`src/rtl/ac_zone_controller.sv`:
```
// ----------------------------------------------------------------------------
// ac_zone_controller
//
// Multi-zone air-conditioner controller. Each zone holds a setpoint that the
// up/down buttons adjust, and an "actual" temperature that steps one unit per
// track tick toward that setpoint. Operation is held off by a post-reset
// warm-up. A sticky condensate (drip) alarm is raised after sustained cooling.
// Everything runs in the clk_2 domain. The tick input acts as a clock enable.
//
// Ports
//   clk_2     in   sole clock, rising edge
//   reset     in   asynchronous, active-high; clears all state
//   tick      in   one-cycle enable; state advances only when high
//   up        in   level; raise the selected zone's setpoint
//   down      in   level; lower the selected zone's setpoint
//   zone_sel  in   zone addressed by up/down
//   drip_clr  in   level; clears drip alarm and counter, independent of tick
//   setpoint  out  packed setpoints, zone z at [z*TEMP_BITS +: TEMP_BITS]
//   actual    out  packed actual temperatures, same packing
//   heating   out  bit z: actual_z < setpoint_z
//   cooling   out  bit z: actual_z > setpoint_z
//   ready     out  0 during warm-up, 1 afterwards
//   drip      out  sticky condensate alarm
// ----------------------------------------------------------------------------
module ac_zone_controller #(
  parameter int TEMP_BITS    = 3,
  parameter int NZONES       = 2,
  parameter int WARMUP_TICKS = 10,
  parameter int DRIP_TICKS   = 6,
  localparam int ZSEL_BITS   = (NZONES > 1) ? $clog2(NZONES) : 1
) (
  input  logic                        clk_2,
  input  logic                        reset,
  input  logic                        tick,
  input  logic                        up,
  input  logic                        down,
  input  logic [ZSEL_BITS-1:0]        zone_sel,
  input  logic                        drip_clr,
  output logic [NZONES*TEMP_BITS-1:0] setpoint,
  output logic [NZONES*TEMP_BITS-1:0] actual,
  output logic [NZONES-1:0]           heating,
  output logic [NZONES-1:0]           cooling,
  output logic                        ready,
  output logic                        drip
);

  localparam int WCNT_BITS = (WARMUP_TICKS > 1) ? $clog2(WARMUP_TICKS) : 1;
  localparam int DCNT_BITS = $clog2(DRIP_TICKS + 1);

  localparam logic [WCNT_BITS-1:0] WARM_LAST = WCNT_BITS'(WARMUP_TICKS - 1);
  localparam logic [DCNT_BITS-1:0] DRIP_MAX  = DCNT_BITS'(DRIP_TICKS);
  localparam logic [TEMP_BITS-1:0] TEMP_MAX  = '1;
  localparam logic [TEMP_BITS-1:0] TEMP_ONE  = TEMP_BITS'(1);

  typedef enum logic [1:0] {
    ST_WARMUP = 2'd0,
    ST_ADJUST = 2'd1,
    ST_TRACK  = 2'd2
  } state_t;

  state_t               state_q, state_d;
  logic [WCNT_BITS-1:0] warm_q, warm_d;
  logic [DCNT_BITS-1:0] drip_cnt_q, drip_cnt_d, drip_inc;
  logic                 drip_q, drip_d;
  logic [TEMP_BITS-1:0] sp_q  [NZONES];
  logic [TEMP_BITS-1:0] sp_d  [NZONES];
  logic [TEMP_BITS-1:0] act_q [NZONES];
  logic [TEMP_BITS-1:0] act_d [NZONES];
  logic                 any_cooling;

  // --------------------------------------------------------------------------
  // Outputs and per-zone comparison flags, straight from the registers.
  // --------------------------------------------------------------------------
  always_comb begin
    // NOTE: every always_comb output gets a default first, so no path can
    // leave a variable unassigned and infer a latch.
    setpoint = '0;
    actual   = '0;
    heating  = '0;
    cooling  = '0;
    for (int z = 0; z < NZONES; z++) begin
      setpoint[z*TEMP_BITS +: TEMP_BITS] = sp_q[z];
      actual[z*TEMP_BITS +: TEMP_BITS]   = act_q[z];
      heating[z] = (act_q[z] < sp_q[z]);
      cooling[z] = (act_q[z] > sp_q[z]);
    end
  end

  assign any_cooling = |cooling;
  assign ready       = (state_q != ST_WARMUP);
  assign drip        = drip_q;
  assign drip_inc    = drip_cnt_q + DCNT_BITS'(1);

  // --------------------------------------------------------------------------
  // Next-state and next-datapath logic.
  // --------------------------------------------------------------------------
  always_comb begin
    state_d    = state_q;
    warm_d     = warm_q;
    drip_cnt_d = drip_cnt_q;
    drip_d     = drip_q;
    sp_d       = sp_q;
    act_d      = act_q;

    if (tick) begin
      case (state_q)
        ST_WARMUP: begin
          // Buttons are ignored. The count holds once warm-up completes
          // because it is never read again.
          if (warm_q == WARM_LAST) begin
            state_d = ST_ADJUST;
          end else begin
            warm_d = warm_q + WCNT_BITS'(1);
          end
        end

        ST_ADJUST: begin
          if (!up && !down) begin
            state_d = ST_TRACK;
          end else begin
            // Matching against each zone index means an out-of-range
            // zone_sel selects nothing, rather than indexing past the array.
            for (int z = 0; z < NZONES; z++) begin
              if (zone_sel == ZSEL_BITS'(z)) begin
                if (up && !down && sp_q[z] != TEMP_MAX) begin
                  sp_d[z] = sp_q[z] + TEMP_ONE;
                end else if (down && !up && sp_q[z] != '0) begin
                  sp_d[z] = sp_q[z] - TEMP_ONE;
                end
              end
            end
          end
        end

        ST_TRACK: begin
          state_d = ST_ADJUST;
          for (int z = 0; z < NZONES; z++) begin
            if (act_q[z] < sp_q[z]) begin
              act_d[z] = act_q[z] + TEMP_ONE;
            end else if (act_q[z] > sp_q[z]) begin
              act_d[z] = act_q[z] - TEMP_ONE;
            end
          end
          // Drip uses the cooling flags from before this tick's step.
          if (any_cooling) begin
            if (drip_cnt_q != DRIP_MAX) begin
              drip_cnt_d = drip_inc;
              if (drip_inc == DRIP_MAX) begin
                drip_d = 1'b1;
              end
            end
          end else begin
            drip_cnt_d = '0;
          end
        end

        default: state_d = ST_WARMUP;
      endcase
    end

    // The clear wins over any set or increment on the same edge.
    if (drip_clr) begin
      drip_cnt_d = '0;
      drip_d     = 1'b0;
    end
  end

  // --------------------------------------------------------------------------
  // State register.
  // --------------------------------------------------------------------------
  always_ff @(posedge clk_2 or posedge reset) begin
    // NOTE: sequential state uses non-blocking assignments, so every register
    // samples the values from before the edge, whatever the statement order.
    if (reset) begin
      state_q <= ST_WARMUP;
    end else begin
      state_q <= state_d;
    end
  end

  // --------------------------------------------------------------------------
  // Datapath registers.
  // --------------------------------------------------------------------------
  always_ff @(posedge clk_2 or posedge reset) begin
    if (reset) begin
      warm_q     <= '0;
      drip_cnt_q <= '0;
      drip_q     <= 1'b0;
      // NOTE: the per-zone arrays are a handful of flops rather than a RAM,
      // so each element is reset explicitly. An unreset array would leave
      // setpoint/actual undefined after reset.
      for (int z = 0; z < NZONES; z++) begin
        sp_q[z]  <= '0;
        act_q[z] <= '0;
      end
    end else begin
      warm_q     <= warm_d;
      drip_cnt_q <= drip_cnt_d;
      drip_q     <= drip_d;
      for (int z = 0; z < NZONES; z++) begin
        sp_q[z]  <= sp_d[z];
        act_q[z] <= act_d[z];
      end
    end
  end

endmodule

```
`config.mk`:
```
export PLATFORM = asap7
export DESIGN_NAME = ac_zone_controller
export DESIGN_NICKNAME = d
export VERILOG_FILES = /design/src/rtl/ac_zone_controller.sv
export SDC_FILE = /design/constraint.sdc
export NUM_CORES = 1
export LEC_CHECK = 0
export BUFFER_PORTS_ARGS = -buffer_cell BUFx4_ASAP7_75t_R
export CAP_MARGIN = 20
export CORE_MARGIN = 1
export CORE_UTILIZATION = 60
export CORNER = TC
export CTS_CLUSTER_DIAMETER = 10
export DETAILED_ROUTE_END_ITERATION = 16
export PLACE_DENSITY = 0.82
export SETUP_SLACK_MARGIN = 15.0
export SYNTH_ARGS = -nofsm -noshare
export SYNTH_HDL_FRONTEND = slang
export SYNTH_SLANG_ARGS = --single-unit
```
`constraint.sdc`:
```
# times in ps, capacitances in fF
create_clock -name clk_2 -period 586 [get_ports clk_2]
set_input_delay 87.9 -clock clk_2 [delete_from_list [all_inputs] [get_ports clk_2]]
set_output_delay 87.9 -clock clk_2 [all_outputs]
set_load 1 [all_outputs]
```
# After elaboration in Yosys (flattened, before gate mapping)
# Index checks and enable logic that the tools add are counted.
# totals
ff_bits,22
inputBits,7
output_inout_bits,18
word_cells,88
# classes
n_addsub,10
n_lt_le_gt_ge,4
eq_ne,10
n_mux,22
n_bitwise,3
n_reduce_logical,31
# op_table
cell,n
2-to-1 mux 3 bit,13
nonzero test 2 bit,10
"adder 3 x 1 -> 3 bit, second input constant",5
AND reduction 3 bit,5
AND reduction 5 bit,3
"subtractor 3 x 1 -> 3 bit, second input constant",4
"inequality test 3 bit, second input constant",3
logical AND 1 bit,7
> comparator 3 bit,2
< comparator 3 bit,2
2-to-1 mux 1 bit,6
one-hot mux 2 bit (3 select lines),1
nonzero test 3 bit,2
"adder 4 x 1 -> 4 bit, second input constant",1
"== test 4 bit, second input constant",1
2-to-1 mux 2 bit,2
"inequality test 2 bit, second input constant",2
"== test 3 bit, second input constant",1
"inequality test 3 x 2 -> 1 bit, second input constant",1
NOT 1 bit,3
"== test 2 x 1 -> 1 bit, second input constant",1
"== test 2 bit, second input constant",1
logical NOT 1 bit,2
logical NOT 2 bit,1
OR reduction 2 bit,1

# Depth between registers and ports, before layout
# Gate-level depths: netlist of run 1.
# depth
depth_word,8
depth_mapped,6
depth_no_buf,5

# Worst setup path before layout of run 1
# OpenSTA, ideal clock, no wires.
# synth_path
path_type,register to output
start,"register act_q, in the netlist actual[0]"
end,output port heating[0]
arrival_ps,173.2
t_required_ps,498.1
slack_ps,324.9
path_stages_with_launch,5
path_buffers,0
cell_sequence,DFFASRHQNx1 INVx2 OA222x2 OR3x1 INVx1
# synth_between
elab_chain_cells,1
# synth_rtl
item,line_no,text
from (decl),67,logic [TEMP_BITS-1:0] act_q [NZONES];
"from (signal, indexed assignment)",202,act_q[z] <= act_d[z];
< comparator 3 bit,84,heating[z] = (act_q[z] < sp_q[z]);
to (decl),41,"output logic [NZONES-1:0] heating,"
# Every way passes these cells.

# Worst setup path after layout of run 1
# layout_path
start,"register sp_q, in the netlist setpoint[4]"
end,output port heating[1]
# layout_between
elab_chain_cells,1
# layout_rtl
item,line_no,text
from (decl),65,logic [TEMP_BITS-1:0] sp_q [NZONES];
"from (signal, indexed assignment)",201,sp_q[z] <= sp_d[z];
< comparator 3 bit,84,
# Every way passes these cells.

==> results of run 1 <==
## flip-flops by register name, summed over array words and instances, names as in the netlist
register	flops
actual	6
setpoint	6
warm_q	4
drip_cnt_q	3
state_q	2
drip	1
## worst max-delay path, stage by stage (launching register included)
cell and delay, ps:
DFFASRHQNx1 99, OA211x2 66, OR3x1 34, INVx1 10, BUFx4 23
## power groups by stage
| stage | sequential [mW] | combinational (mW) | clock (mW) |
|---|---|---|---|
| floorplan | 0.0695 | 0.113 | 0 |
| global placement | 0.0822 | 0.124 | 0 |
| detailed placement | 0.0830 | 0.125 | 0 |
| CTS | 0.0813 | 0.126 | 0.0206 |
| global route | 0.0827 | 0.131 | 0.0216 |
| finish | 0.0814 | 0.126 | 0.0201 |
## per-layer routing
metal | global-route usage (%) | vias up | wire, um
M7 | 0 | - | 0
M6 | 0 | 0 | 0
M5 | 1.88 | 0 | 13
M4 | 2.08 | 21 | 38
M3 | 17.4 | 132 | 230
M2 | 17.0 | 1004 | 153
M1 | - | 699 | -
## Yosys cell counts (2+ instances only)
cell         number  area share, %
AO222x2           2            1.4
DFFASRHQNx1      22             33
AND3x1            9            3.1
BUFx2             2           0.58
OA222x2           2            1.4
XOR2x2            8            5.1
AO211x2           4            3.7
OA21x2            8            3.2
AOI21x1           2           0.92
BUFx3             4            1.4
NOR2x1           10            3.5
XNOR2x2           6            3.8
AND4x1           11            4.5
AND2x2           11            3.8
OA31x2            2            1.7
OAI22x1           3            1.7
OA211x2           5            2.3
NAND2x1           5            1.7
BUFx6f            4            2.3
AO22x1            2            1.0
OR3x1            12            4.2
INVx2             5            1.2
INVx1            21            3.6
OAI21x1           2           0.92
AO221x1           2            1.2
AO21x1            9            3.1
## per-stage QoR
step	power, mW	utilization, %	cell area (um2)	std cells
finish	0.227	72.7	29.0	270
global route	0.235	72.7	29.0	270
CTS	0.228	72.7	29.0	270
detailed placement	0.209	72.0	28.7	266
global placement	0.206	72.0	28.7	266
floorplan	0.182	-	26.1	207
## path summary, 6_finish.rpt
path | to | cells past startpoint | startpoint | slack, ps
setup / recovery | heating[1] | 4 | setpoint[4]$_DFFE_PP0P_ | 216
hold / removal | drip_cnt_q[1]$_DFFE_PP0P_ | 3 | drip_clr | 70
setup reg to reg | actual[1]$_DFFE_PP0P_ | 5 | setpoint[0]$_DFFE_PP0P_ | 311
hold reg to reg | drip$_DFFE_PP0P_ | 2 | drip$_DFFE_PP0P_ | 70
max in group asynchronous | actual[4]$_DFFE_PP0P_ | 2 | reset | 465
min in group asynchronous | setpoint[5]$_DFFE_PP0P_ | 2 | reset | 88
## cell families after synthesis
kind of cell | count (synthesis) | synth area share (%)
compound gates | 45 | 23.7
xor+xnor | 15 | 9.60
other cells | 1 | 0.173
simple gates | 62 | 22.4
flops | 22 | 33.1
buf+inv | 41 | 11.0
## layout make-up
cell class                 count  area share, %
tap                           46           4.62
timing repair buffer          24           8.44
inverter                      30           5.47
clock buffer                   3          0.753
clock inverter                 1          0.251
multi-input combinational    122           48.4
tie                           22           3.31
sequential                    22           28.7
==> run_results.csv, run 1 <==
group,metric,value,unit
logic_synthesis,ys.flop_type,"DFFASRHQNx1",
setup_path,path_class,"flop to output pin",
placement,globalplace.congestion,0.527,
finish,area_growth,15.1,%
clock_tree,cts_buffers,3,
clock_tree,insertion_delay,49,ps
flow_run,max_cap_violations,0,
hold_path,hold_class,"primary input to flop",
global_route,grt_pass1_vias,1667,
pwr,ir_drop,2700,uV
logic_synthesis,synth_cells,186,
route,wl,436,um
route,vias,1856,
timing,hold_viol_final,0,
setup_path,endpoint_kind,"output pin",
floorplan,rows,23,
placement,placement.io_buffers,24,
floorplan,io_pins,25,
route,drt_iter0_markers,44,
pwr,p_int,0.142,mW
timing,slew_violations,0,
logic_synthesis,synth-seq-cells,22,
floorplan,core_area,39.9,um2
setup_path,cp.arrival,282,ps
clock_tree,cts_setup_buffers,0,
timing,fin_crit_sh,63.2,%
timing,setup_ws,216,ps
clock_tree,cts_max_level,1,
pwr,leakagePower,23.5,nW
floorplan,die_w,8.48,um
finish,nNetsFinal,232,
route,first_pass_iters,2,
clock_tree,cts_tree,"built",
route,wl_per_cell,1.61,um
logic_synthesis,yosysWarnings,1,
placement,dp_hpwl,339,um
timing,relSlewSlack,40.7,%
clock_tree,clockRootBuffer,"BUFx2",
finish,drive_gt1_share,38.8,%
timing,clock.fmax,2700,MHz
global_route,grtUsageTotal,7.93,%
pwr,power_frac_clock,8.8,%
finish,final_common_cell,"BUFx4",
pwr,p_sw_share,37.5,%
clock_tree,ctsResizeCount,0,
finish,n_antenna_cell,0,
placement,dp_slack,276,ps
global_route,grt_max_degree,23,
logic_synthesis,synth_seq_area_share,33.1,%
clock_tree,clk_pin_slew,39,ps
finish,mostFrequentLayoutCells,"24 x BUFx4, 22 x DFFASRHQNx1, 22 x TIEHIx1",
logic_synthesis,syn_area,25.2,um2
timing,timing.hold.ws,69.5,ps
clock_tree,numClockSinks,22,
finish,fill_cells,222,
route,ant_nets,0,
clock_tree,clockBufferDepth,2,
pwr,pwr-share-seq,35.8,%
global_route,grt_pass1_wl,729,um
timing,setup_viol,0,
timing,fin_skew,4.22,ps
logic_synthesis,ys_types,39,
status,status,"finished clean",
route,vias_per_cell,6.87,
timing,fin_crit,370,ps
logic_synthesis,async_flop_share,100,%
floorplan,die_h,8.48,um
timing,rsz0062_at_grt,"no",
setup_path,cp-start-kind,"flop",
logic_synthesis,syn_area_per_cell,0.136,um2
finish,multi_input_area,14.1,um2
floorplan,die_area,72.0,um2
global_route,grt_overflow,0,
setup_path,crit_fanout,10,
finish,seq_area,8.34,um2
setup_path,cp.required,498,ps
timing,worstMarginPinSlew,190,ps
pwr,switching_power,0.0852,mW
route,drcViolationCount,0,
pwr,p_per_area,7820,nW/um2
clock_tree,hold_buffers,0,
timing,tns,0,ps
pwr,combPwrFrac,55.3,%
floorplan,start_util,63.2,%
Power figures use the tool's default switching activity.
==> run 2: changes to the inputs <==
--- a/config.mk
+++ b/config.mk
@@ -5,14 +5,15 @@
 export SDC_FILE = /design/constraint.sdc
 export NUM_CORES = 1
 export LEC_CHECK = 0
+export ABC_AREA = 1
 export BUFFER_PORTS_ARGS = -buffer_cell BUFx4_ASAP7_75t_R
 export CAP_MARGIN = 20
 export CORE_MARGIN = 1
-export CORE_UTILIZATION = 60
+export CORE_UTILIZATION = 59
 export CORNER = TC
 export CTS_CLUSTER_DIAMETER = 10
 export DETAILED_ROUTE_END_ITERATION = 16
-export PLACE_DENSITY = 0.82
+export PLACE_DENSITY = 0.8
 export SETUP_SLACK_MARGIN = 15.0
 export SYNTH_ARGS = -nofsm -noshare
 export SYNTH_HDL_FRONTEND = slang
==> constraint.sdc (replaced) <==
# times in ps, capacitances in fF
create_clock -name clk_2 -period 350 [get_ports clk_2]
set_input_delay 52.5 -clock clk_2 [delete_from_list [all_inputs] [get_ports clk_2]]
set_output_delay 52.5 -clock clk_2 [all_outputs]
set_load 1 [all_outputs]
==> run 2 against run 1 <==
Hold slack worse by 53 ps. Clock skew up 0.30 ps. Area after synthesis up 7.6%. Critical path type unchanged. Largest power group unchanged. Highest routed layer unchanged.
==> run_results.csv, run 2 <==
group,metric,value,unit
finish,multi_input_area,15.5,um2
finish,mostFrequentLayoutCells,"27 x INVx1, 25 x XOR2x2, 24 x BUFx4",
finish,drive_gt1_share,35.0,%
placement,dp_slack,64.6,ps
route,wl_m3,215,um
logic_synthesis,ys_types,29,
global_route,grt_max_degree,23,
finish,fill_cells,226,
floorplan,die_h,8.78,um
finish,area_growth,18.1,%
placement,placement.io_buffers,24,
clock_tree,ctsResizeCount,0,
floorplan,core_area,43.7,um2
placement,place_area,30.5,um2
floorplan,die_area,77.1,um2
logic_synthesis,synth_top_area_cell,"DFFASRHQNx1",
setup_path,cp.arrival,272,ps
hold_path,hold_class,"primary input to flop",
placement,dp_hpwl,329,um
floorplan,rows,24,
floorplan,io_pins,25,
finish,post-route-cell-area,32.1,um2
global_route,grt_pass1_wl,741,um
setup_path,endpoint_kind,"output pin",
setup_path,cp-start-kind,"flop",
hold_path,holdPathStages,2,
route,m2_length,162,um
logic_synthesis,ys.flop_type,"DFFASRHQNx1",
setup_path,crit_fanout,5,
timing,fin_crit_sh,92.7,%
timing,setup_ws,25.5,ps
timing,worstMarginPinSlew,191,ps
route,drcViolationCount,0,
hold_path,hold_end,"drip$_DFFE_PP0P_",
timing,slew_violations,0,
timing,rsz0062_at_grt,"yes",
finish,seq_area,8.34,um2
placement,dp.cells,286,
setup_path,reg2regPathDepth,9,
timing,clock.fmax,3080,MHz
global_route,grtUsageTotal,7.44,%
logic_synthesis,synth_top_cell_area_share,30.7,%
logic_synthesis,syn_area,27.1,um2
logic_synthesis,synth_commonest_cells,"27 x INVx1, 25 x XOR2x2, 22 x DFFASRHQNx1, 22 x NOR2x1, 21 x NAND2x1",
global_route,grt_pass1_vias,1675,
setup_path,r2r-start,"actual[5]$_DFFE_PP0P_",
placement,globalplace.congestion,0.504,
logic_synthesis,synth-seq-cells,22,
timing,fin_skew,4.52,ps
setup_path,cp.required,298,ps
route,m4WireLength,33,um
timing,fin_crit,325,ps
logic_synthesis,synthTopCellsByArea,"DFFASRHQNx1 31%, XOR2x2 15%, NOR2x1 7.1%",
setup_path,rr_endpoint,"drip_cnt_q[0]$_DFFE_PP0P_",
floorplan,die_w,8.78,um
clock_tree,insertion_delay,49,ps
setup_path,path_class,"flop to output pin",
route,wl_per_cell,1.41,um
logic_synthesis,yosysMostFrequentCell,"INVx1",
route,wl,425,um
setup_path,r2r_slack,72,ps
timing,hold_viol_final,0,
flow_run,max_cap_violations,0,
status,status,"finished clean",
finish,final_cells,302,
logic_synthesis,yosysWarnings,1,
finish,postLayoutCoreUtil,73.3,%
route,ant_nets,0,
hold_path,hold_start,"drip_clr",
clock_tree,cts_max_level,1,
finish,final_common_cell,"INVx1",
pwr,leakagePower,22.4,nW
floorplan,start_util,62.1,%
pwr,ir_drop,4210,uV
route,vias,1743,
route,drt_iter0_markers,26,
clock_tree,cts_buffers,3,
route,vias_per_cell,5.77,
clock_tree,cts_tree,"built",
setup_path,critPathSlowestCell,"DFFASRHQNx1",
setup_path,crit_path_cell_trace,"INVx2 -> NOR2x1 -> INVx1 -> OAI21x1 -> NOR2x2 -> BUFx4",
route,first_pass_iters,3,
route,top_layer,"M5",
clock_tree,clockRootBuffer,"BUFx2",
logic_synthesis,syn_area_per_cell,0.134,um2
logic_synthesis,synth_cells,203,
pwr,p_per_area,22500,nW/um2
setup_path,slowest_delay,85,ps
finish,n_antenna_cell,0,
timing,tns,0,ps
clock_tree,clockBufferDepth,2,
logic_synthesis,synth_seq_area_share,30.7,%
clock_tree,clk_pin_slew,37,ps
clock_tree,numClockSinks,22,
global_route,grt_overflow,0,
finish,nNetsFinal,263,
timing,relSlewSlack,40.4,%
logic_synthesis,async_flop_share,100,%
timing,setup_viol,0,
[run 2: logic make-up (layout without fill, tap and decap cells)]
logic type                count (synthesis)  in the layout  synth area share [%]
and+or+nand+nor                          67             67                  23.7
buffers and inverters                    45             75                  11.9
AOI/OAI and AO/OA                        37             37                  15.2
xor gates and xnor gates                 31             31                  18.3
DFF                                      22             22                  30.7
other                                     1             22                 0.161
[run 2: how the worst max path moves through the flow]
stage	end	cells past startpoint	startpoint
CTS	cooling[1]	5	setpoint[4]$_DFFE_PP0P_
finish	cooling[1]	6	actual[5]$_DFFE_PP0P_
floorplan	drip_cnt_q[0]$_DFFE_PP0P_	9	actual[5]$_DFFE_PP0P_
detailed placement	cooling[0]	6	actual[1]$_DFFE_PP0P_
global route	cooling[1]	6	actual[5]$_DFFE_PP0P_
global placement	cooling[0]	5	setpoint[1]$_DFFE_PP0P_
[run 2: area by class of cell]
type	count	share of cell area, %
Clock buffer	3	0.682
Inverter	35	5.73
Multi-Input combinational cell	135	48.5
Sequential cell	22	26.0
Tap cell	48	4.37
Tie cell	22	3.00
Timing Repair Buffer	37	11.7
[run 2: stage by stage]
step / hold WS [ps] / total power, mW
6_report: 16.4 / 0.722
3_5_place_dp: 58.9 / 0.656
5_1_grt: 14.8 / 0.751
2_1_floorplan: 56.3 / 0.601
4_1_cts: 15.0 / 0.712
3_3_place_gp: 58.3 / 0.654
[run 2: critical path, delay by kind of cell (launching register included)]
kind / cells / cell delay, ps
flip-flops: 1 / 85
buffers and inverters: 3 / 71
AND/OR/NAND/NOR: 2 / 41
AO/OA/AOI/OAI: 1 / 26
[run 2: what timing repair did]
| action | in CTS | in global routing |
|---|---|---|
| endpoints found under the setup margin | 2 | 2 |
| setup buffers | 9 | 4 |
| hold buffers | 0 | 0 |
[run 2: where the power goes]
part / switching (mW) / internal [mW]
logic: 0.248 / 0.273
registers: 0.0459 / 0.123
clock network: 0.0223 / 0.00899
total: 0.316 / 0.405
[run 2: per-layer routing]
layer	GRT usage [%]	up-vias
M1	-	702
M2	17.1	938
M3	14.8	85
M4	1.82	18
M5	2.53	0
M6	0	0
M7	0	-
==> run 3: changes to the inputs <==
--- a/config.mk
+++ b/config.mk
@@ -9,11 +9,11 @@
 export BUFFER_PORTS_ARGS = -buffer_cell BUFx4_ASAP7_75t_R
 export CAP_MARGIN = 20
 export CORE_MARGIN = 1
-export CORE_UTILIZATION = 59
+export CORE_UTILIZATION = 53
 export CORNER = TC
 export CTS_CLUSTER_DIAMETER = 10
 export DETAILED_ROUTE_END_ITERATION = 16
-export PLACE_DENSITY = 0.8
+export PLACE_DENSITY = 0.73
 export SETUP_SLACK_MARGIN = 15.0
 export SYNTH_ARGS = -nofsm -noshare
 export SYNTH_HDL_FRONTEND = slang
==> run 3 against run 2 <==
Cell count is 0.66% higher. First-iteration DRC count is 88% lower. Non-clock buffer count is 2 lower. Design area stayed put. Sequential power hardly changed. Clock-buffer cell count stayed put. Clock power is 3% lower. Sequential cell count stayed put. Worst setup slack better by 3.7 ps. Critical path type unchanged.
==> run_results.csv, run 3 (synthesis results as in run 2) <==
group,metric,value,unit
status,status,"finished clean",
clock_tree,ctsResizeCount,0,
pwr,leakagePower,22.2,nW
finish,fill_cells,280,
route,wl_per_cell,1.39,um
clock_tree,cts_buffers,3,
route,drcViolationCount,0,
timing,tns,0,ps
setup_path,cp.arrival,268,ps
setup_path,r2r-start,"actual[5]$_DFFE_PP0P_",
floorplan,start_util,54.3,%
hold_path,hold_start,"drip_clr",
global_route,grt_overflow,0,
timing,setup_ws,29.1,ps
flow_run,max_cap_violations,0,
global_route,grtUsageTotal,6.28,%
timing,clock.fmax,3120,MHz
clock_tree,clockBufferDepth,2,
global_route,grt_pass1_vias,1564,
floorplan,die_area,83.8,um2
placement,globalplace.congestion,0.522,
timing,fin_crit_sh,91.7,%
clock_tree,insertion_delay,47,ps
timing,fin_skew,4.40,ps
clock_tree,numClockSinks,22,
timing,rsz0062_at_grt,"no",
finish,n_antenna_cell,0,
floorplan,core_area,50.0,um2
route,vias_per_cell,5.74,
hold_path,hold_class,"primary input to flop",
placement,dp_slack,62.5,ps
timing,hold_viol_final,0,
floorplan,rows,26,
route,drt_iter0_markers,3,
clock_tree,cts_tree,"built",
timing,relSlewSlack,40.7,%
setup_path,cp.required,298,ps
pwr,ir_drop,3740,uV
finish,drive_gt1_share,34.5,%
route,vias,1746,
finish,area_growth,18.1,%
route,first_pass_iters,2,
timing,setup_viol,0,
placement,dp_hpwl,336,um
floorplan,die_w,9.16,um
setup_path,path_class,"flop to output pin",
clock_tree,clk_pin_slew,36,ps
finish,nNetsFinal,261,
setup_path,r2r_slack,75,ps
global_route,grt_pass1_wl,685,um
pwr,p_per_area,22400,nW/um2
route,wl,424,um
setup_path,cp-start-kind,"flop",
clock_tree,cts_max_level,1,
finish,final_common_cell,"INVx1",
floorplan,io_pins,25,
timing,fin_crit,321,ps
route,ant_nets,0,
setup_path,crit_fanout,5,
floorplan,die_h,9.16,um
setup_path,endpoint_kind,"output pin",
timing,worstMarginPinSlew,190,ps
clock_tree,clockRootBuffer,"BUFx2",
finish,mostFrequentLayoutCells,"27 x INVx1, 25 x XOR2x2, 24 x BUFx4",
placement,placement.io_buffers,24,
timing,slew_violations,0,
global_route,grt_max_degree,23,
setup_path,crit_start,"actual[5]$_DFFE_PP0P_",
[run 3: cell types whose count changed in the layout (fill, tap and decap cells not counted), sizes merged]
cell  delta
BUF      -2
[run 3: cell type report]
class	count	area [um2]	share of cell area, %
clock buffers	3	0.219	0.682
tie cells	22	0.962	3.00
inverters	35	1.84	5.73
flip-flops and latches	22	8.34	26.0
multi-input cells	135	15.5	48.5
repair buffers	35	3.65	11.4
well taps	52	1.52	4.73
[run 3: routing by layer]
metal  part of all wire [%]  wire length [um]  up-vias  track usage, %
M2                       38               161      945            13.5
M6                        0                 0        0               0
M3                       51               217       84            13.1
M4                      8.0                34       19            2.01
M5                      2.4                10        0            1.65
M1                        -                 -      698               -
M7                        0                 0        -               0
[run 3: final timing paths]
| check | cells past startpoint | end |
|---|---|---|
| max in group asynchronous | 2 | setpoint[2]$_DFFE_PP0P_ |
| setup / recovery | 6 | cooling[1] |
| hold reg to reg | 1 | drip$_DFFE_PP0P_ |
| setup reg to reg | 9 | drip_cnt_q[1]$_DFFE_PP0P_ |
| min in group asynchronous | 2 | drip_cnt_q[2]$_DFFE_PP0P_ |
| hold / removal | 2 | drip$_DFFE_PP0P_ |
[run 3: worst max-delay path: stages (launching register included)]
cell and delay, ps:
DFFASRHQNx1 85, INVx2 26, NOR2x1 19, INVx1 15, OAI21x1 25, NOR2x2 21, BUFx4 29
[run 3: repair_timing]
item                       in CTS  in global routing
setup buffers                   5                  6
pin swaps                       0                  0
setup endpoints to repair       1                  2
hold buffers                    0                  0
[run 3: report_power, final]
| part | total, mW | internal, mW | leakage (nW) | switching, mW |
|---|---|---|---|---|
| registers | 0.172 | 0.123 | 3.83 | 0.0485 |
| logic | 0.516 | 0.271 | 18.2 | 0.244 |
| clock network | 0.0305 | 0.00900 | 0.205 | 0.0215 |
| total | 0.718 | 0.403 | 22.2 | 0.314 |
[run 3: per-stage QoR]
stage	std cells	total power [mW]	hold WS [ps]	cell area, um2	util (%)
after CTS	298	0.703	18.5	31.4	62.8
after global placement	290	0.655	58.5	30.6	61.2
after global routing	304	0.745	17.5	32.1	64.1
after detailed placement	290	0.657	59.3	30.6	61.2
final	304	0.718	19.2	32.1	64.1
after floorplan	224	0.601	56.3	28.1	-
